==> config.mk <==
export PLATFORM = asap7
export DESIGN_NAME = dm_access
export DESIGN_NICKNAME = d
export VERILOG_FILES = /design/src/rtl/dm_pkg.sv /design/src/rtl/load_ext.sv /design/src/rtl/dm_access.sv
export SDC_FILE = /design/constraint.sdc
export NUM_CORES = 1
export LEC_CHECK = 0
export BUFFER_PORTS_ARGS = -buffer_cell BUFx4_ASAP7_75t_R
export CORE_UTILIZATION = 30
export CORNER = BC
export DETAILED_ROUTE_END_ITERATION = 12
export HOLD_SLACK_MARGIN = 3.0
export PLACE_DENSITY = 0.54
export RECOVER_POWER = 100
export SYNTH_ARGS = -nofsm -noshare
export SYNTH_HDL_FRONTEND = slang
export SYNTH_HIERARCHICAL = 1
export SYNTH_MINIMUM_KEEP_SIZE = 0
export SYNTH_SLANG_ARGS = --single-unit
==> constraint.sdc <==
# times in ps, capacitances in fF
create_clock -name clk -period 538 [get_ports clk]
set_input_delay 161.4 -clock clk [delete_from_list [all_inputs] [get_ports clk]]
set_output_delay 161.4 -clock clk [all_outputs]
set_load 5 [all_outputs]
==> src/rtl/dm_pkg.sv <==
// Shared definitions for the data-memory access unit: op codes, exception codes, FSM states.
package dm_pkg;

  typedef enum logic [3:0] {
    OpNop = 4'd0,
    OpLw  = 4'd1,
    OpLh  = 4'd2,
    OpLhu = 4'd3,
    OpLb  = 4'd4,
    OpLbu = 4'd5,
    OpSw  = 4'd6,
    OpSh  = 4'd7,
    OpSb  = 4'd8
  } op_e;

  typedef enum logic [1:0] {
    ExcNone     = 2'd0,
    ExcMisalign = 2'd1,
    ExcTimeout  = 2'd2,
    ExcIllegal  = 2'd3
  } exc_e;

  typedef enum logic [1:0] {
    StIdle  = 2'd0,
    StIssue = 2'd1,
    StWait  = 2'd2,
    StResp  = 2'd3
  } state_e;

  function automatic logic op_legal(logic [3:0] op);
    return (op >= 4'd1) && (op <= 4'd8);
  endfunction

  function automatic logic op_is_store(logic [3:0] op);
    return (op == OpSw) || (op == OpSh) || (op == OpSb);
  endfunction

  // Word ops need addr[1:0]==0, halfword ops need addr[0]==0; byte ops never fault.
  function automatic logic op_misaligned(logic [3:0] op, logic [1:0] a);
    logic mis;
    mis = 1'b0;
    case (op)
      OpLw, OpSw:        mis = (a != 2'b00);
      OpLh, OpLhu, OpSh: mis = a[0];
      default:           mis = 1'b0;
    endcase
    return mis;
  endfunction

endpackage

==> src/rtl/load_ext.sv <==
// Combinational load extraction: selects the byte/half of a bus word and extends it.
module load_ext
  import dm_pkg::*;
(
  input  logic [3:0]  op_i,
  input  logic [1:0]  addr_i,
  input  logic [31:0] word_i,
  output logic [31:0] result_o
);

  logic [7:0]  byte_sel;
  logic [15:0] half_sel;

  // Field select followed by sign/zero extension according to op.
  always_comb begin
    byte_sel = 8'h00;
    unique case (addr_i)
      2'd0: byte_sel = word_i[7:0];
      2'd1: byte_sel = word_i[15:8];
      2'd2: byte_sel = word_i[23:16];
      2'd3: byte_sel = word_i[31:24];
      default: byte_sel = 8'h00;
    endcase
    half_sel = addr_i[1] ? word_i[31:16] : word_i[15:0];

    result_o = 32'h0;
    case (op_i)
      OpLb:    result_o = {{24{byte_sel[7]}}, byte_sel};
      OpLbu:   result_o = {24'h0, byte_sel};
      OpLh:    result_o = {{16{half_sel[15]}}, half_sel};
      OpLhu:   result_o = {16'h0, half_sel};
      OpLw:    result_o = word_i;
      default: result_o = 32'h0;
    endcase
  end

endmodule

==> src/rtl/dm_access.sv <==
// Data-memory access unit: request/response FSM, store packing, load extraction, watchdog.
module dm_access
  import dm_pkg::*;
#(
  parameter int unsigned TIMEOUT = 15
) (
  input  logic        clk,
  input  logic        reset,
  input  logic        req_valid,
  output logic        req_ready,
  input  logic [3:0]  req_op,
  input  logic [31:0] req_addr,
  input  logic [31:0] req_wdata,
  output logic        mem_en,
  output logic [3:0]  mem_we,
  output logic [31:0] mem_addr,
  output logic [31:0] mem_wdata,
  input  logic        mem_rvalid,
  input  logic [31:0] mem_rdata,
  output logic        resp_valid,
  input  logic        resp_ready,
  output logic [31:0] resp_rdata,
  output logic [1:0]  resp_exc
);

  localparam logic [3:0] TimeoutCnt = 4'(TIMEOUT);

  state_e      state_q, state_d;
  logic [3:0]  op_q, op_d;
  logic [31:0] addr_q, addr_d;
  logic [31:0] wdata_q, wdata_d;
  logic [31:0] rdata_q, rdata_d;
  exc_e        exc_q, exc_d;
  logic [3:0]  cnt_q, cnt_d;
  logic [31:0] load_result;

  load_ext u_load_ext (
    .op_i     (op_q),
    .addr_i   (addr_q[1:0]),
    .word_i   (mem_rdata),
    .result_o (load_result)
  );

  // State and request/response registers.
  always_ff @(posedge clk) begin
    if (reset) begin
      state_q <= StIdle;
      op_q    <= 4'h0;
      addr_q  <= 32'h0;
      wdata_q <= 32'h0;
      rdata_q <= 32'h0;
      exc_q   <= ExcNone;
      cnt_q   <= 4'h0;
    end else begin
      state_q <= state_d;
      op_q    <= op_d;
      addr_q  <= addr_d;
      wdata_q <= wdata_d;
      rdata_q <= rdata_d;
      exc_q   <= exc_d;
      cnt_q   <= cnt_d;
    end
  end

  // Next-state logic: accept, classify, issue, wait with watchdog, hold response.
  always_comb begin
    state_d = state_q;
    op_d    = op_q;
    addr_d  = addr_q;
    wdata_d = wdata_q;
    rdata_d = rdata_q;
    exc_d   = exc_q;
    cnt_d   = cnt_q;
    unique case (state_q)
      StIdle: begin
        if (req_valid) begin
          op_d    = req_op;
          addr_d  = req_addr;
          wdata_d = req_wdata;
          rdata_d = 32'h0;
          if (!op_legal(req_op)) begin
            exc_d   = ExcIllegal;
            state_d = StResp;
          end else if (op_misaligned(req_op, req_addr[1:0])) begin
            exc_d   = ExcMisalign;
            state_d = StResp;
          end else begin
            exc_d   = ExcNone;
            state_d = StIssue;
          end
        end
      end
      StIssue: begin
        cnt_d   = 4'h0;
        state_d = StWait;
      end
      StWait: begin
        // A completion in the same cycle as the watchdog expiry takes priority.
        if (mem_rvalid) begin
          rdata_d = op_is_store(op_q) ? 32'h0 : load_result;
          exc_d   = ExcNone;
          state_d = StResp;
        end else begin
          cnt_d = cnt_q + 4'd1;
          if (cnt_q + 4'd1 == TimeoutCnt) begin
            rdata_d = 32'h0;
            exc_d   = ExcTimeout;
            state_d = StResp;
          end
        end
      end
      StResp: begin
        if (resp_ready) state_d = StIdle;
      end
      default: state_d = StIdle;
    endcase
  end

  // Bus strobe and store packing; bus fields are zero whenever mem_en is low.
  always_comb begin
    mem_en    = 1'b0;
    mem_we    = 4'b0000;
    mem_addr  = 32'h0;
    mem_wdata = 32'h0;
    if (state_q == StIssue) begin
      mem_en   = 1'b1;
      mem_addr = {addr_q[31:2], 2'b00};
      case (op_q)
        OpSb: begin
          mem_we    = 4'b0001 << addr_q[1:0];
          mem_wdata = {4{wdata_q[7:0]}};
        end
        OpSh: begin
          mem_we    = addr_q[1] ? 4'b1100 : 4'b0011;
          mem_wdata = {2{wdata_q[15:0]}};
        end
        OpSw: begin
          mem_we    = 4'b1111;
          mem_wdata = wdata_q;
        end
        default: begin
          mem_we    = 4'b0000;
          mem_wdata = 32'h0;
        end
      endcase
    end
  end

  // Handshake outputs derive from the registered state only.
  always_comb begin
    req_ready  = (state_q == StIdle);
    resp_valid = (state_q == StResp);
    resp_rdata = rdata_q;
    resp_exc   = exc_q;
  end

endmodule

# ---- Word-level counts from Yosys, hierarchy flattened
# Index checks and enable logic that the tools add are counted.
dict set report totals {
  output_inout_bits 105
  inputBits 105
  ff_bits 108
  word_cells 83
}
dict set report classes {
  mux 34
  order_cmp 2
  reduce_logical 14
  add_sub_neg 1
  n_shift 1
  eq_ne 24
}
# cell n
set op_table {}
lappend op_table {{32-bit two-way mux} 6}
lappend op_table {{32-bit case mux with 5 select lines} 1}
lappend op_table {{32-bit case mux with 3 select lines} 1}
lappend op_table {{32-bit case mux with 2 select lines} 1}
lappend op_table {{8-bit case mux with 4 select lines} 1}
lappend op_table {{4-bit by 3-bit equality test with 1-bit output (second input constant)} 6}
lappend op_table {{2-bit two-way mux} 10}
lappend op_table {{4-bit by 2-bit equality test with 1-bit output (second input constant)} 4}
lappend op_table {{16-bit two-way mux} 1}
lappend op_table {{4-bit two-way mux} 3}
lappend op_table {{4-bit case mux with 3 select lines} 1}
lappend op_table {{2-bit equality test (second input constant)} 4}
lappend op_table {{4-bit by 1-bit equality test with 1-bit output (second input constant)} 2}
lappend op_table {{4-bit equality test (second input constant)} 2}
lappend op_table {{2-bit case mux with 4 select lines} 1}
lappend op_table {{4-bit case mux with 2 select lines} 1}
lappend op_table {{3-bit AND reduction} 2}
lappend op_table {{2-bit nonzero test} 3}
lappend op_table {{1-bit two-way mux} 5}
lappend op_table {{4-bit by 1-bit adder with 4-bit output (second input constant)} 1}
lappend op_table {{2-bit by 1-bit equality test with 1-bit output (second input constant)} 2}
lappend op_table {{4-bit by 1-bit greater-or-equal comparator with 1-bit output (second input constant)} 1}
lappend op_table {{4-bit <= comparator (second input constant)} 1}
lappend op_table {{2-bit logical NOT} 2}
lappend op_table {{other kinds (11)} 14}

# ---- Depth between registers and ports, before layout
# Gate-level depths: netlist (run 1).
dict set report depth {
  depth_word 10
  ltp_mapped 9
  mapped_depth_nobuf 7
}

# ---- Modules after synthesis
# The synthesis (run 1) kept the hierarchy.
# mod seq_area_each_um2 area_per_inst_um2 n_inst cells_per_inst
set by_module_without_submodules {}
lappend by_module_without_submodules {dm_access 31.493 81.356 1 631}
lappend by_module_without_submodules {load_ext 0.000 11.329 1 102}

# ---- Worst setup path before layout (run 1)
# Ideal clock, no wire load.
dict set report synth_path {
  path_kind {reg-to-output}
  start {register op_q[2]}
  end {output mem_wdata[0]}
  arrival_time_ps 169.3
  required_ps 376.6
  path_stages_with_launch 7
  n_path_buf 2
  slack_ps 207.3
  cell_sequence {DFFHQNx1 > INVx3 > OR4x1 > BUFx6f > AO21x1 > BUFx6f > NOR2x2}
}
dict set report synth_via {
  elab_chain_len 3
  word_cells_on_any_way 5
  cone_classes {eq/ne (3); mux (2)}
}
# item line
set synth_rtl {}
lappend synth_rtl {{start, declared} dm_access.sv:29} ;# logic [3:0] op_q, op_d;
lappend synth_rtl {{start signal, assigned} dm_access.sv:56} ;# op_q <= op_d;
lappend synth_rtl {{4-bit by 3-bit equality test with 1-bit output or 4-bit equality test (tied branches)} dm_access.sv:128} ;# case (op_q)
lappend synth_rtl {{32-bit case mux with 3 select lines (*)} dm_access.sv:128}
lappend synth_rtl {{32-bit two-way mux (*)} dm_access.sv:125} ;# if (state_q == StIssue) begin
lappend synth_rtl {{end, declared} dm_access.sv:17} ;# output logic [31:0] mem_wdata,
# Mark *: on every way between the ends. The rest lies on a longest branch, timed or not.

# ---- Worst setup path after layout (run 1)
dict set report layout_path {
  start {register op_q[0]}
  end {output mem_wdata[20]}
}
# The elaborated chain is that of the path after synthesis.

==> results of run 1 <==
## final timing paths
path	from	end	slack [ps]	cells past startpoint
max	op_q[0]	mem_wdata[20]	61	7
min	resp_exc[1]	resp_exc[1]	43	1
max reg2reg	op_q[0]	resp_rdata[14]	249	8
min reg2reg	resp_exc[1]	resp_exc[1]	43	1
## cells in the mapped netlist (8+ instances only)
master / count / area (um2)
AOI21x1: 43 / 5.02
OA21x2: 59 / 6.02
OR2x2: 20 / 1.75
OR3x1: 8 / 0.700
AO221x2: 9 / 1.44
INVx1: 57 / 2.49
NOR2x1: 45 / 3.94
AND4x1: 34 / 3.47
NOR2x2: 8 / 1.17
DFFHQNx1: 108 / 31.5
AO221x1: 16 / 2.33
BUFx2: 46 / 3.35
BUFx6f: 13 / 1.90
OA211x2: 78 / 9.10
NAND2x1: 69 / 6.04
AND3x1: 13 / 1.14
AND2x2: 30 / 2.62
AO21x1: 32 / 2.80
## through the flow
| step | utilization (%) | std cells | hold slack [ps] | instance area, um2 | setup slack (ps) |
|---|---|---|---|---|---|
| floorplan | - | 734 | 40.3 | 92.7 | 207 |
| global placement | 37.0 | 1009 | 42.3 | 112 | 150 |
| detailed placement | 37.0 | 1009 | 42.8 | 112 | 145 |
| CTS | 37.8 | 1024 | 44.0 | 114 | 86.0 |
| global route | 37.7 | 1024 | 45.9 | 114 | 45.6 |
| finish | 37.7 | 1024 | 43.4 | 114 | 61.1 |
## final cells by class
type	count	share of cell area [%]
tie	2	0.0765
multi-input combinational	493	45.5
tap	128	3.26
clock inverter	5	0.867
sequential	108	27.5
clock buffer	10	1.19
inverter	64	2.61
timing repair buffer	214	19.0
## state kept, by name, summed over array words and instances, names as in the netlist
register and flops:
resp_rdata 32, resp_exc 2, cnt_q 4, state_q 2
op_q 4, wdata_q 32, addr_q 32
## routing by layer
layer  routed length, um  up-vias  share of wire [%]
M2                   997     3828                 40
M3                  1030      397                 42
M6                     0        0                  0
M4                   312      103                 13
M5                   130        0                5.3
M1                     -     2893                  -
M7                     0        -                  0
## power by group through the flow
stage	Combinational, uW	Sequential (uW)	Clock (uW)
detailed placement	238	374	0
CTS	238	363	198
global route	250	364	206
finish	239	362	194
floorplan	195	370	0
global placement	238	375	0
## kinds of logic after synthesis
logic type	Yosys count	synth area share, %
buffers and inverters	131	9.93
other	1	0.0472
and+or+nand+nor	238	24.1
xor gates and xnor gates	1	0.173
AOI/OAI and AO/OA	254	31.8
DFF	108	34.0
## worst max-delay path: stages, from the launching register on
cell and delay (ps):
DFFHQNx1 38, BUFx2 36, INVx1 34, OR4x1 35, BUFx3 41, AO21x1 31
AOI21x1 9, BUFx4 28
==> run_results.csv, run 1 <==
group,metric,value,unit
flow_run,max-cap-violations,1,
detailed_routing,wl_per_cell,2.41,um
critical_path,crit_path_start_kind,"register",
cells_and_area,n_fill_cell,1516,
power,seq_power_share,45.6,%
cells_and_area,final_cell_mix,"216 x BUFx4, 108 x DFFHQNx1, 78 x OA211x2",
global_route,gr-usage-m3,13.2,%
cells_and_area,areaGrowthSynthToFinish,23.4,%
global_route,use_m2,17.0,%
power,clkPwrFrac,24.4,%
power,p_leak,0.0742,uW
floorplan,fp.dieW,19.6,um
clocking,cts_setup_buffers,0,
synth,synth_cell_type_count,40,
synth,syn-cell-area,92.7,um2
detailed_routing,vias,7221,
clocking,clk_path_buf_depth,2,
timing,fmax,2100,MHz
clocking,htreeDepth,3,
cells_and_area,drive_gt1_share,50.1,%
cells_and_area,multi_input_area,52.0,um2
cells_and_area,seq_area,31.5,um2
critical_path,cp-end-kind,"output pin",
synth,synth_warnings,33,
clocking,clock-sinks,108,
global_route,grt_pass1_vias,6797,
timing,setup_violations,0,
timing,worst_pin_slew,422,ps
power,power.internal,529,uW
power,power.total,795,uW
floorplan,rows,64,
timing,rsz0062_at_grt,"false",
timing,finalHoldViolations,0,
critical_path,critPathKind,"reg -> out",
global_route,grtUsagem4,4.62,%
floorplan,die_area,383,um2
detailed_routing,ant_nets,0,
detailed_routing,via_per_inst,7.05,
timing,max_slew_margin,-31.8,%
timing,tns,0,ps
clocking,cts-hold-fix-buffers,0,
cells_and_area,diodes,0,
clocking,ctsResizeCount,0,
detailed_routing,drt_pass1_iterations,4,
power,power_density,6950,mW/mm2
timing,min_period,477,ps
outcome,violations,"max-capacitance violations, max-slew violations",
timing,period_share,88.6,%
synth,avgSynthCellArea,0.126,um2
clocking,cts_root_buf,"BUFx4",
critical_path,crit_fanout,48,
critical_path,cp.required,377,ps
detailed_routing,drc,0,
synth,synth-seq-cells,108,
outcome,status,"finished with violations",
synth,ys.flop_type,"DFFHQNx1",
clocking,cts_buffers,9,
critical_path,critPathArrivalTime,315,ps
power,p_sw,266,uW
clocking,clock_latency,51,ps
global_route,grt_pass1_wl,3690,um
timing,slew_violations,83,
global_route,busiest_layer,"M2",
placed_design,portBuffers,207,
power,peakVddDrop,1.40,mV
cells_and_area,nets,997,
floorplan,core_area,303,um2
detailed_routing,drt_iter0_markers,194,
synth,yosysSeqAreaShare,34.0,%
floorplan,start_util,30.6,%
global_route,grt-ovfl-total,0,
cells_and_area,layout_commonest_cell,"BUFx4",
placed_design,gp_congestion,0.550,
placed_design,dpl.hpwl,1830,um
min_path,hp-class,"reg -> reg",
power,p_sw_share,33.5,%
synth,synthCells,733,
timing,fin_skew,3.57,ps
floorplan,io_pins,210,
global_route,grt_max_degree,83,
clocking,path_clk_slew,27,ps
floorplan,die_h,19.6,um
synth,synthArstFlopShare,0,%
clocking,cts_tree,"built",
detailed_routing,wl,2470,um
power,comb_power_share,30.0,%
global_route,gr-usage-all-layers,7.62,%
No activity file was read; power rests on OpenSTA's default activity.
==> inputs of run 2 (changes only) <==
- PLACE_DENSITY: 0.54 -> not set
==> run 2 against run 1 <==
Against the previous run:
- the run still ends with max-capacitance violations, max-slew violations unresolved
- sequential cell count is the same
- count of clock-buffer cells in the layout up 1
- wire length is 1.0% lower
- clock power about the same
- final cell count hardly changed
- power about the same
- global-route usage barely moved
- first-iteration DRC count is 21% higher
- worst setup slack got worse by 28 ps
- clock skew is 0.85 ps higher
- critical path depth decreased by 1
- sequential share of layout area hardly changed
- critical endpoint is now mem_wdata[4]
==> run_results.csv, run 2 (synthesis gave the netlist of run 1 again) <==
group,metric,value,unit
critical_path,critPathKind,"reg -> out",
critical_path,r2r-start,"state_q[0]",
global_route,grt_pass1_vias,6695,
floorplan,io_pins,210,
cells_and_area,layout_commonest_cell,"BUFx4",
floorplan,die_h,19.6,um
flow_run,max-cap-violations,1,
timing,finalHoldViolations,0,
global_route,gr-usage-all-layers,7.60,%
critical_path,cp-end-kind,"output pin",
timing,worst_pin_slew,372,ps
clocking,clk_path_buf_depth,2,
floorplan,core_area,303,um2
outcome,status,"finished with violations",
timing,max_slew_margin,-16.2,%
detailed_routing,wl_per_cell,2.39,um
min_path,worstHoldEndpoint,"resp_exc[1]",
timing,fmax,1980,MHz
power,peakVddDrop,2.40,mV
min_path,hp-class,"reg -> reg",
power,p_leak,0.0742,uW
detailed_routing,drc,0,
cells_and_area,diodes,0,
clocking,cts-hold-fix-buffers,0,
placed_design,dpl.hpwl,1820,um
detailed_routing,ant_nets,0,
critical_path,critPathArrivalTime,343,ps
detailed_routing,wl,2450,um
clocking,clock_latency,52,ps
floorplan,fp.dieW,19.6,um
placed_design,dpl_cell_area,112,um2
timing,setup_violations,0,
placed_design,gp_congestion,0.551,
critical_path,cp.required,377,ps
critical_path,worst_r2r_endpoint,"cnt_q[0]",
timing,period_share,93.8,%
min_path,worstHoldPathCells,1,
timing,min_period,504,ps
floorplan,die_area,383,um2
timing,tns,0,ps
detailed_routing,drt_pass1_iterations,4,
clocking,cts_setup_buffers,0,
cells_and_area,fin_area,114,um2
outcome,violations,"max-capacitance violations, max-slew violations",
global_route,grt-ovfl-total,0,
placed_design,portBuffers,207,
critical_path,crit_path_start_kind,"register",
clocking,clock-sinks,108,
timing,rsz0062_at_grt,"false",
cells_and_area,final_cell_mix,"216 x BUFx4, 108 x DFFHQNx1, 78 x OA211x2",
timing,fin_skew,4.43,ps
clocking,ctsResizeCount,0,
clocking,htreeDepth,3,
cells_and_area,nets,997,
detailed_routing,via_per_inst,7.16,
global_route,grt_max_degree,87,
timing,slew_violations,87,
floorplan,start_util,30.6,%
critical_path,r2r_slack,262,ps
detailed_routing,vias,7334,
critical_path,crit_fanout,21,
power,power_density,6940,mW/mm2
clocking,cts_buffers,9,
detailed_routing,drt_iter0_markers,234,
cells_and_area,drive_gt1_share,50.2,%
floorplan,rows,64,
critical_path,reg2regPathDepth,5,
clocking,cts_tree,"built",
cells_and_area,areaGrowthSynthToFinish,23.5,%
min_path,worstHoldStart,"resp_exc[1]",
clocking,cts_root_buf,"BUFx4",
clocking,path_clk_slew,25,ps
global_route,grt_pass1_wl,3700,um
==> run 2: changes by cell type in the layout (fill, tap and decap cells not counted), sizes merged <==
cell | before | now
BUF | 224 | 225
==> run 2: power breakdown <==
group | internal (uW) | switching, uW | total, uW
registers | 338 | 24.4 | 362
logic | 116 | 123 | 238
clock network | 76.9 | 117 | 194
total | 530 | 264 | 795
==> run 2: critical path: stages, from the launching register on <==
cell and delay, ps:
DFFHQNx1 38, BUFx2 37, INVx2 23, OR4x1 73
AO21x1 74, NOR2x2 14, BUFx4 25
==> run 2: how the worst max path moves through the flow <==
stage	from	endpoint	slack (ps)	cells after the start
global placement	op_q[0]	mem_wdata[7]	104	6
floorplan	op_q[2]	mem_wdata[0]	207	6
finish	op_q[0]	mem_wdata[4]	34	6
global route	op_q[0]	mem_wdata[4]	16	6
CTS	op_q[0]	mem_wdata[5]	41	6
detailed placement	op_q[0]	mem_wdata[5]	100	6
==> run 2: area by class of cell <==
type / instances / area (um2)
Clock buffer: 11 / 1.43
Clock inverter: 5 / 1.01
Fill cell: 1512 / 189
Inverter: 64 / 3.00
Multi-Input combinational cell: 493 / 51.9
Sequential cell: 108 / 31.5
Tap cell: 128 / 3.73
Tie cell: 2 / 0.0875
Timing Repair Buffer: 214 / 21.8
==> run 2: routing by layer <==
metal,vias up,global-route usage (%),wire length [um]
M1,2894,-,-
M6,0,0,0
M5,2,1.52,70
M7,-,0,0
M4,96,5.34,347
M2,3905,17.4,982
M3,437,13.3,1040
==> run 2: per-stage QoR <==
stage / worst slack (ps) / instances / util [%] / power, uW / hold slack (ps)
2_1_floorplan: 207 / 734 / - / 564 / 40.3
3_3_place_gp: 104 / 1009 / 37.0 / 612 / 42.4
3_5_place_dp: 100 / 1009 / 37.0 / 612 / 42.2
4_1_cts: 40.9 / 1025 / 37.8 / 799 / 43.5
5_1_grt: 16.1 / 1025 / 37.7 / 821 / 44.6
6_report: 33.6 / 1025 / 37.7 / 795 / 43.3
==> inputs of run 3 (changes only) <==
- clock period: 538 -> 620 ps (I/O delays scaled with it)
==> run 3 against run 2 <==
Against the previous run:
- the flow still finishes with violations (max-capacitance violations, max-slew violations)
- sequential power fell by 13%
- power fell by 15%
- die area did not move
- clock skew rose by 1.1 ps
- global-route usage barely moved
- sequential cell count did not move
- utilization fell by 0.27 points
- critical path depth fell by 1
- critical endpoint is now mem_wdata[6]
==> run_results.csv, run 3 (synthesis gave the netlist of run 1 again) <==
group,metric,value,unit
outcome,status,"finished with violations",
outcome,violations,"max-capacitance violations, max-slew violations",
timing,rsz0062_at_grt,"false",
detailed_routing,wl_per_cell,2.41,um
detailed_routing,drt_pass1_iterations,3,
clocking,clock-sinks,108,
critical_path,cp-end-kind,"output pin",
global_route,grt_pass1_wl,3700,um
timing,min_period,574,ps
critical_path,crit_path_start_kind,"register",
cells_and_area,diodes,0,
cells_and_area,layout_commonest_cell,"BUFx4",
timing,period_share,92.5,%
timing,finalHoldViolations,0,
cells_and_area,final_cell_mix,"216 x BUFx4, 108 x DFFHQNx1, 78 x OA211x2",
power,power_density,5920,mW/mm2
clocking,clk_path_buf_depth,2,
detailed_routing,drt_iter0_markers,209,
floorplan,core_area,303,um2
critical_path,cp.required,434,ps
placed_design,portBuffers,207,
clocking,ctsResizeCount,0,
floorplan,fp.dieW,19.6,um
critical_path,critPathKind,"reg -> out",
cells_and_area,fin_util,37.5,%
critical_path,critPathMaxStageDelay,90,ps
detailed_routing,drc,0,
cells_and_area,n_fill_cell,1531,
global_route,grt-ovfl-total,0,
timing,slew_violations,108,
clocking,htreeDepth,3,
flow_run,max-cap-violations,1,
critical_path,crit_fanout,21,
clocking,cts-hold-fix-buffers,0,
placed_design,place_ws,121,ps
timing,setup_violations,0,
detailed_routing,wl,2460,um
cells_and_area,nets,993,
critical_path,crit_slowest_cell,"DFFHQNx1",
cells_and_area,areaGrowthSynthToFinish,22.6,%
global_route,gr-usage-all-layers,7.64,%
timing,fin_skew,5.52,ps
timing,fmax,1740,MHz
critical_path,r2r_slack,297,ps
detailed_routing,vias,7333,
clocking,path_clk_slew,26,ps
detailed_routing,via_per_inst,7.18,
timing,worst_pin_slew,478,ps
clocking,cts_setup_buffers,0,
placed_design,gp_congestion,0.542,
cells_and_area,drive_gt1_share,49.9,%
floorplan,rows,64,
placed_design,dpl.hpwl,1820,um
clocking,cts_tree,"built",
power,peakVddDrop,1.42,mV
clocking,cts_buffers,9,
placed_design,dpl.cell_count,1005,
timing,tns,0,ps
cells_and_area,fin_cells,1021,
clocking,clock_latency,53,ps
power,p_leak,0.0735,uW
min_path,hp-class,"reg -> reg",
floorplan,die_h,19.6,um
floorplan,start_util,30.6,%
clocking,cts_root_buf,"BUFx4",
global_route,grt_pass1_vias,6808,
critical_path,crit_chain,"INVx1, OR4x1, AO21x1, NOR2x2, BUFx4",
detailed_routing,ant_nets,0,
timing,setup_slack,46.2,ps
floorplan,io_pins,210,
global_route,grt_max_degree,108,
timing,max_slew_margin,-49.4,%
floorplan,die_area,383,um2
critical_path,critPathArrivalTime,388,ps
[run 3: cell types whose count changed in the layout (fill, tap and decap cells not counted), sizes merged]
cell     change
BUF          -5
CKINVDC      -1
INV          +2
[run 3: worst max-delay path: cells and delay by family (launching register included)]
kind	cells	cell delay, ps
flops	1	90
simple gates	2	94
buf+inv	2	70
compound gates	1	73
[run 3: routing by layer]
layer | vias up | GRT usage [%] | wire length [um]
M5 | 2 | 2.01 | 91
M2 | 3924 | 17.2 | 986
M1 | 2886 | - | -
M4 | 100 | 5.22 | 337
M6 | 0 | 0 | 0
M3 | 421 | 13.3 | 1040
M7 | - | 0 | 0
[run 3: final timing paths]
kind / startpoint / end / cells past startpoint
worst max-delay path: op_q[0] / mem_wdata[6] / 5
worst min-delay path: resp_exc[1] / resp_exc[1] / 1
worst max register to register: op_q[0] / resp_rdata[13] / 7
worst min register to register: resp_exc[1] / resp_exc[1] / 1
[run 3: report_power, final]
group / internal [uW] / switching [uW]
Sequential: 293 / 23.1
Combinational: 101 / 104
Clock: 46.9 / 104
[run 3: cell type report]
class                      count  area (um2)  area share [%]
clock inverter                 6       0.904           0.795
multi-input combinational    493        52.0            45.8
tap                          128        3.73            3.28
timing repair buffer         210        21.4            18.9
inverter                      64        2.99            2.63
clock buffer                  10       0.991           0.872
tie                            2      0.0875          0.0770
sequential                   108        31.5            27.7
[run 3: stage by stage]
stage	area [um2]	power [uW]	hold slack, ps
after global placement	112	531	42.3
final	114	673	44.4
after CTS	114	675	44.1
after global routing	114	694	45.7
after floorplan	92.7	490	40.3
after detailed placement	112	531	43.4
